===== src/rtl/ldr_pkg.sv =====
// Shared types and default widths for the instruction-memory loader.
// The optional checksum (LOADER_CHECKSUM_EN) is handled in the modules that import this.
package ldr_pkg;

    localparam int LDR_ADDR_W = 10;
    localparam int LDR_DATA_W = 32;

    typedef enum logic [2:0] {
        IDLE  = 3'd0,
        CLEAR = 3'd1,
        LOAD  = 3'd2,
        HOLD  = 3'd3,
        RUN   = 3'd4
    } ldr_state_e;

endpackage


===== src/rtl/ldr_write_stage.sv =====
// Registered handshake-to-write stage: one accepted beat becomes one memory write a cycle later.
// With LOADER_CHECKSUM_EN defined it also keeps a running modulo-2**DATA_W sum of accepted words.
module ldr_write_stage
    import ldr_pkg::*;
#(
    parameter int ADDR_W = LDR_ADDR_W,
    parameter int DATA_W = LDR_DATA_W
) (
    input  logic              clk,
    input  logic              rst,
    input  logic              clear,
    input  logic              accept,
    input  logic [DATA_W-1:0] data,
    output logic              write_instruction,
    output logic [ADDR_W-1:0] addr,
    output logic [DATA_W-1:0] ins,
`ifdef LOADER_CHECKSUM_EN
    output logic [DATA_W-1:0] sum,
`endif
    output logic [ADDR_W:0]   count
);

    localparam logic [ADDR_W:0] CNT_ONE = {{ADDR_W{1'b0}}, 1'b1};

    always_ff @(posedge clk) begin
        if (rst) begin
            // NOTE: the data path is reset as well so ins/addr come up 0 like every other output.
            write_instruction <= 1'b0;
            addr              <= '0;
            ins               <= '0;
            count             <= '0;
`ifdef LOADER_CHECKSUM_EN
            sum               <= '0;
`endif
        end else begin
            write_instruction <= accept;
            if (accept) begin
                addr  <= count[ADDR_W-1:0];
                ins   <= data;
                count <= count + CNT_ONE;
`ifdef LOADER_CHECKSUM_EN
                sum   <= sum + data;
`endif
            end
            if (clear) begin
                count <= '0;
`ifdef LOADER_CHECKSUM_EN
                sum   <= '0;
`endif
            end
        end
    end

endmodule


===== src/rtl/ins_mem_loader.sv =====
// Boot/reload sequencer: clears instruction memory, streams a program image in, then releases cpu_rst.
// Optional LOADER_CHECKSUM_EN adds exp_sum and aborts to IDLE when the streamed image sum disagrees.
module ins_mem_loader
    import ldr_pkg::*;
#(
    parameter int ADDR_W     = LDR_ADDR_W,
    parameter int DATA_W     = LDR_DATA_W,
    parameter int CLR_CYCLES = 2,
    parameter int RST_HOLD   = 4
) (
    input  logic              clk,
    input  logic              rst,
    input  logic              start,
    input  logic [ADDR_W:0]   load_len,
`ifdef LOADER_CHECKSUM_EN
    input  logic [DATA_W-1:0] exp_sum,
`endif
    input  logic              s_valid,
    input  logic [DATA_W-1:0] s_data,
    output logic              s_ready,
    output logic              ins_mem_rst,
    output logic              write_instruction,
    output logic [DATA_W-1:0] ins,
    output logic [ADDR_W-1:0] addr,
    output logic              cpu_rst,
    output logic              busy,
    output logic              done,
    output logic              err
);

    localparam logic [ADDR_W:0] DEPTH    = {1'b1, {ADDR_W{1'b0}}};
    localparam logic [ADDR_W:0] CNT_ONE  = {{ADDR_W{1'b0}}, 1'b1};
    localparam logic [7:0]      CLR_LAST = 8'(CLR_CYCLES - 1);
    localparam logic [7:0]      HLD_LAST = 8'(RST_HOLD - 1);

    ldr_state_e        state;
    logic [7:0]        cnt;
    logic [ADDR_W:0]   last_idx;
    logic [ADDR_W:0]   word_cnt;
    logic              len_ok;
    logic              accept;
    logic              last_beat;
    logic              clear_cnt;
`ifdef LOADER_CHECKSUM_EN
    logic [DATA_W-1:0] sum;
    logic [DATA_W-1:0] exp_sum_q;
`endif

    assign len_ok    = (load_len != '0) && (load_len <= DEPTH);
    assign accept    = s_valid & s_ready;
    assign last_beat = accept && (word_cnt == last_idx);
    assign clear_cnt = (state == CLEAR);

    always_ff @(posedge clk) begin
        if (rst) begin
            state       <= IDLE;
            cnt         <= '0;
            last_idx    <= '0;
            s_ready     <= 1'b0;
            ins_mem_rst <= 1'b0;
            cpu_rst     <= 1'b1;
            busy        <= 1'b0;
            done        <= 1'b0;
            err         <= 1'b0;
`ifdef LOADER_CHECKSUM_EN
            exp_sum_q   <= '0;
`endif
        end else begin
            done <= 1'b0;
            err  <= 1'b0;
            case (state)
                // start is only honoured here; while busy it is silently ignored
                IDLE, RUN: begin
                    if (start) begin
                        if (len_ok) begin
                            state       <= CLEAR;
                            last_idx    <= load_len - CNT_ONE;
                            cnt         <= '0;
                            ins_mem_rst <= 1'b1;
                            cpu_rst     <= 1'b1;
                            busy        <= 1'b1;
`ifdef LOADER_CHECKSUM_EN
                            exp_sum_q   <= exp_sum;
`endif
                        end else begin
                            err <= 1'b1;
                        end
                    end
                end
                CLEAR: begin
                    if (cnt == CLR_LAST) begin
                        state       <= LOAD;
                        cnt         <= '0;
                        ins_mem_rst <= 1'b0;
                        s_ready     <= 1'b1;
                    end else begin
                        cnt <= cnt + 8'd1;
                    end
                end
                LOAD: begin
                    if (last_beat) begin
                        state   <= HOLD;
                        cnt     <= '0;
                        s_ready <= 1'b0;
                    end
                end
                HOLD: begin
`ifdef LOADER_CHECKSUM_EN
                    // sum already includes the final word by the first HOLD cycle
                    if (cnt == '0 && sum != exp_sum_q) begin
                        state <= IDLE;
                        busy  <= 1'b0;
                        err   <= 1'b1;
                    end else
`endif
                    if (cnt == HLD_LAST) begin
                        state   <= RUN;
                        cpu_rst <= 1'b0;
                        busy    <= 1'b0;
                        done    <= 1'b1;
                    end else begin
                        cnt <= cnt + 8'd1;
                    end
                end
                default: state <= IDLE;
            endcase
        end
    end

    ldr_write_stage #(
        .ADDR_W (ADDR_W),
        .DATA_W (DATA_W)
    ) u_write_stage (
        .clk               (clk),
        .rst               (rst),
        .clear             (clear_cnt),
        .accept            (accept),
        .data              (s_data),
        .write_instruction (write_instruction),
        .addr              (addr),
        .ins               (ins),
`ifdef LOADER_CHECKSUM_EN
        .sum               (sum),
`endif
        .count             (word_cnt)
    );

endmodule

===== config.mk =====
export PLATFORM = asap7
export DESIGN_NAME = ins_mem_loader
export DESIGN_NICKNAME = d
export VERILOG_FILES = /design/src/rtl/ldr_pkg.sv /design/src/rtl/ldr_write_stage.sv /design/src/rtl/ins_mem_loader.sv
export SDC_FILE = /design/constraint.sdc
export NUM_CORES = 1
export LEC_CHECK = 0
export ABC_AREA = 1
export BUFFER_PORTS_ARGS = -buffer_cell BUFx2_ASAP7_75t_R
export CAP_MARGIN = 5
export CORE_UTILIZATION = 55
export CORNER = WC
export DETAILED_ROUTE_END_ITERATION = 8
export GPL_TIMING_DRIVEN = 0
export PLACE_DENSITY = 0.84
export SLEW_MARGIN = 20
export SYNTH_ARGS = -nofsm -noshare
export SYNTH_HDL_FRONTEND = slang
export SYNTH_SLANG_ARGS = --single-unit

===== constraint.sdc =====
# times in ps, capacitances in fF
create_clock -name clk -period 460 [get_ports clk]
set_input_delay 115 -clock clk [delete_from_list [all_inputs] [get_ports clk]]
set_output_delay 115 -clock clk [all_outputs]
set_load 0.5 [all_outputs]

== Word-level counts from Yosys, hierarchy flattened ==
Cells that the tools add are included.
Storage, ports and cells
  register bits: 82
  input bits: 47
  output and inout port bits: 49
  word-level logic and storage cells: 75
Cells by class
  $add $sub $neg: 3
  magnitude comparators: 1
  equal/unequal tests: 13
  multiplexer cells: 23
  bitwise gates (word level): 4
  reductions and logical operators: 18
Operators by type and width (number)
  2-to-1 mux 8 bit: 5
  one-hot mux 8 bit (4 select lines): 1
  2-to-1 mux 3 bit: 5
  one-hot mux 3 bit (4 select lines): 1
  adder 11 x 1 -> 11 bit (second input constant): 1
  == test 11 bit: 1
  <= comparator 11 bit (second input constant): 1
  nonzero test 11 bit: 1
  subtractor 11 x 1 -> 11 bit (second input constant): 1
  inequality test 2 bit (second input constant): 5
  AND reduction 5 bit: 2
  adder 8 x 1 -> 8 bit (second input constant): 1
  == test 8 x 1 -> 1 bit (second input constant): 1
  == test 8 x 2 -> 1 bit (second input constant): 1
  2-to-1 mux 1 bit: 8
  AND reduction 4 bit: 2
  == test 3 x 2 -> 1 bit (second input constant): 2
  one-hot mux 1 bit (2 select lines): 3
  AND reduction 3 bit: 2
  nonzero test 2 bit: 3
  OR reduction 2 bit: 3
  nonzero test 4 bit: 1
  == test 3 x 1 -> 1 bit (second input constant): 1
  == test 3 bit (second input constant): 1
  6 further kinds: 9

== Logic depth before layout (Yosys ltp) ==
  depth after elaboration: 5
  gate-level depth with buffers: 9
  depth with buffers taken out: 9

== Modules after synthesis ==
Synthesis repeated with hierarchy kept, for this count alone.
Second synthesis, totals
  cell total of the unflattened synthesis: 518
  area total of the unflattened synthesis: 64.035 µm²
Modules (own cells, without submodules)
  ldr_write_stage: instances 1, cells an instance 253, area an instance 33.067 µm², seq. area each 15.746 µm²
  ins_mem_loader: instances 1, cells an instance 265, area an instance 30.968 µm², seq. area each 8.165 µm²

== Worst setup path before layout ==
No wires, ideal clock.
  kind: input to register
  start point: in load_len[2]
  end point: reg last_idx[5]
  library setup time: 28.9 ps
  data arrival time: 389.5 ps
  required time: 431.1 ps
  setup slack: 41.6 ps
  stages on the path: 8
  buffers on the path: 1
  cells stage by stage: NOR2x1 NAND3x1 NOR3x1 NAND3x1 AOI21x1 BUFx6f AND3x2 NOR2x2
Between the ends
  longest elaborated chain between the ends: 3
  elaborated cells on any way between the ends: 5
  classes of those cells: add/sub: 1; order compare: 1; reduce/logical: 3
RTL lines
  from (decl): line ins_mem_loader.sv:14  | input logic [ADDR_W:0] load_len,
  <= comparator 11 bit / nonzero test 11 bit (equally long branches): line ins_mem_loader.sv:49  | assign len_ok = (load_len != '0) && (load_len <= DEPTH);
  logical AND 1 bit: line ins_mem_loader.sv:49
  AND reduction 3 bit (no line)
  to (signal assigned): line ins_mem_loader.sv:77  | last_idx <= load_len - CNT_ONE;
  to (decl): line ins_mem_loader.sv:38  | logic [ADDR_W:0] last_idx;
Parallel ways exist; a longest one is shown, timed or not.
A chain may end at the register's enable or synchronous reset.

== Worst setup path in the final report ==
  start point: reg u_write_stage.count[5]
  end point: reg cnt[5]
Between the ends
  longest elaborated chain between the ends: 4
RTL lines
  from (decl): line ldr_write_stage.sv:20  | output logic [ADDR_W:0] count
  from (signal assigned): line ldr_write_stage.sv:40  | count <= count + CNT_ONE;
  == test 11 bit: line ins_mem_loader.sv:51  | assign last_beat = accept && (word_cnt == last_idx);
  logical AND 1 bit: line ins_mem_loader.sv:51
  inequality test 2 bit (no line)
  AND reduction 5 bit (no line)
  to (signal assigned): line ins_mem_loader.sv:97  | cnt <= cnt + 8'd1;
  to (signal assigned): line ins_mem_loader.sv:122  | cnt <= cnt + 8'd1;
  to (decl): line ins_mem_loader.sv:37  | logic [7:0] cnt;
No other way between the ends.

==> reports/summary.log <==
INFO  final_layout   final_area=72.3squm
INFO  global_routing grt_first_pass_wirelength=1.94mm
INFO  placement      globalplace.congestion=0.554
INFO  placement      dp_cells=664
INFO  timing         worst_slew_pin_slew=107ps
INFO  global_routing grt_start_max_net_pins=15
INFO  synth          synthesis.area=61.6squm
INFO  route          route.m3.wl=537um
INFO  synth          synth-seq-cells=82
INFO  placement      port_buffers=94
INFO  route          wl_m4=103um
INFO  synth          syn-num-nets=541
INFO  pwr            power_density=6900nW/um^2
INFO  synth          synth_largest_area_cell=DFFHQNx1
INFO  worst_setup_path critical_path.slowest_cell=DFFHQNx1
INFO  synth          synth_largest_type_area_fraction=38.8%
INFO  final_layout   final_cell_mix=122 x BUFx2, 103 x INVx1, 85 x OA21x2
INFO  floorplanning  die_h=12.6um
INFO  final_layout   final_layout_size_suffix_gt1_share=42.0%
INFO  timing         setup_ws=23.0ps
INFO  route          drtAntennaViolNets=0
INFO  outcome        run_status=finished, final reports clean
INFO  pwr            ir_drop=0.00336V
INFO  placement      placedInstanceArea=70.7squm
INFO  worst_setup_path critical_path_class=flip-flop to flip-flop
INFO  run            cap_violations=0
INFO  floorplanning  core=108squm
INFO  worst_setup_path crit_path_cell_trace=INVx1, AOI22x1, NAND2x1, NOR2x1, NAND2x1, NOR2x1, OAI21x1, BUFx6f, OAI21x1, AOI21x1
INFO  route          remaining_drc_errors=0
INFO  clock_tree     post_cts_resized=0
INFO  worst_setup_path critPathLaunchType=flip-flop
INFO  clock_tree     numCtsBuffers=9
INFO  route          routed_m2_length=495um
INFO  timing         final.setup.tns=0ps
INFO  synth          synth-async-reset-ratio=0%
INFO  synth          synth_top_cells_by_area=DFFHQNx1 39%, OA21x2 14%, INVx1 7.3%, OAI21x1 5.3%, NAND2x1 4.8%
INFO  timing         worst_clock_skew=11.0ps
INFO  timing         max_freq=2.29GHz
INFO  clock_tree     cts_htree_levels=3
INFO  hold_path      hold_path.class=input pin to flip-flop
INFO  synth          netlist_instances=494
INFO  timing         relSlewSlack=66.6%
INFO  final_layout   nNetsFinal=647
INFO  worst_setup_path critical-path-max-stage-delay=116ps
INFO  pwr            static-leakage-power=924nW
INFO  final_layout   area.growth.synth_to_final=17.3%
INFO  synth          synth.avg_cell_area=0.125squm
INFO  synth          yosys.cell_types.count=29
INFO  floorplanning  num_io_pins=96
INFO  route          topRoutingLayerUsed=M5
INFO  route          finalWirelength=1.17mm
INFO  clock_tree     cts.clk_slew.worst_paths=66ps
INFO  clock_tree     cts_tree=done
INFO  route          routed_wl_per_cell=1.72um
INFO  final_layout   insertedDiodeCount=0
INFO  global_routing grt_pass1_vias=4198
INFO  synth          synth-seq-area-share=38.8%
INFO  worst_setup_path timing.critical_path.fanout_max=8
INFO  floorplanning  initial_utilization=57.0%
INFO  timing         post-route-period-util=95.0%
INFO  route          dr.pass1.iters=3
INFO  global_routing final_global_route_overflow_total=0
INFO  timing         timing.final.max_slew_violations=0
INFO  placement      pre_cts_ws=-23.7ps
INFO  synth          ys_dominant_reg_cell=DFFHQNx1
INFO  final_layout   fin_cells=681
INFO  clock_tree     clock_tree.root_cell=BUFx2
INFO  route          detailedRoute.firstIterationViolations=73
INFO  floorplanning  placementRows=38
INFO  floorplanning  floorplan.die_area=158squm
INFO  worst_setup_path timing.critical_path.to_type=flip-flop
INFO  clock_tree     clockBufferDepth=2
INFO  timing         rsz0062_at_grt=false
INFO  worst_setup_path cp.required=536ps
INFO  final_layout   layout_commonest_cell=BUFx2
INFO  floorplanning  fp.dieW=12.6um
INFO  clock_tree     clock_sinks=82
INFO  global_routing gr-usage-all-layers=9.09%
INFO  pwr            post-layout-total-power=0.000499W
INFO  clock_tree     cts_hold_buf=0
INFO  final_layout   num-fill-cells=570
INFO  timing         setup_violations=0
INFO  clock_tree     clk-insertion-delay-late=102ps
INFO  route          vias_per_cell=6.42
INFO  timing         layout_min_cycle_time=437ps
INFO  route          routed-via-count=4375
INFO  placement      place_hpwl=928um
INFO  timing         finalHoldViolations=0
INFO  synth          synthesis.yosys.warnings=1
INFO  clock_tree     postCtsSetupRepairBufs=0
INFO  worst_setup_path critical_path_arrival=513ps
-- state kept, by name, summed over array words and instances, names as in the netlist --
signal / flops
busy: 1
s_ready: 1
cpu_rst: 1
u_write_stage.ins: 32
state: 3
cnt: 8
u_write_stage.write_instruction: 1
u_write_stage.count: 11
done: 1
ins_mem_rst: 1
last_idx: 11
u_write_stage.addr: 10
err: 1
-- layer usage --
layer	up-vias	track usage, %
M1	1778	-
M2	2334	22.0
M3	225	17.3
M4	38	2.54
M5	0	2.70
M6	0	0
M7	-	0
-- cell families after synthesis --
family / Yosys count / synth area share, %
compound gates: 156 / 27.5
xor+xnor: 11 / 2.86
buf+inv: 127 / 10.4
flops: 82 / 38.8
simple gates: 118 / 20.4
-- critical path, delay by kind of cell (launching register included) --
| kind | cells | cell delay (ps) |
|---|---|---|
| DFF | 1 | 116 |
| AOI/OAI and AO/OA | 4 | 95 |
| buffers and inverters | 2 | 85 |
| and+or+nand+nor | 4 | 113 |
-- power breakdown --
part           total [W]  switching, W  internal (W)
clock network  0.0000919     0.0000596     0.0000323
registers       0.000224     0.0000125      0.000211
logic           0.000183     0.0000947     0.0000871
total           0.000499      0.000167      0.000331
-- Yosys cell counts, drive strengths merged (5+ instances only) --
| master | instances |
|---|---|
| INV | 106 |
| OA21 | 85 |
| DFFHQN | 82 |
| NAND2 | 36 |
| OAI21 | 28 |
| NOR2 | 27 |
| AOI21 | 25 |
| BUF | 21 |
| AND3 | 20 |
| NAND3 | 16 |
| AO21 | 9 |
| AND2 | 8 |
| XOR2 | 8 |
| AOI22 | 7 |
| OR3 | 5 |
-- stage by stage --
step | hold WS, ps | util (%)
2_1_floorplan | 78.1 | -
3_3_place_gp | 84.0 | 65.4
3_5_place_dp | 82.8 | 65.4
4_1_cts | 24.6 | 66.8
5_1_grt | 20.9 | 66.9
6_report | 26.4 | 66.9
-- worst paths after layout --
kind / start / depth (start not counted) / slack (ps) / end
hold reg to reg: ins_mem_rst$_SDFFE_PP0P_ / 1 / 83 / ins_mem_rst$_SDFFE_PP0P_
setup / recovery: u_write_stage.count[5]$_SDFFE_PP0P_ / 10 / 23 / cnt[5]$_SDFFE_PP0P_
setup reg to reg: u_write_stage.count[5]$_SDFFE_PP0P_ / 10 / 23 / cnt[5]$_SDFFE_PP0P_
hold / removal: load_len[0] / 2 / 26 / last_idx[0]$_SDFFE_PP0P_
-- cell type report --
cell class,instances,area (sq um),area share (%)
clock buffer,12,1.05,1.45
multi-input combinational,285,31.3,43.3
buffer,21,1.75,2.42
timing repair buffer,95,7.00,9.68
tap,76,2.22,3.07
inverter,106,4.68,6.48
sequential,82,23.9,33.1
clock inverter,4,0.408,0.565
(Power assumes the default switching activity.)
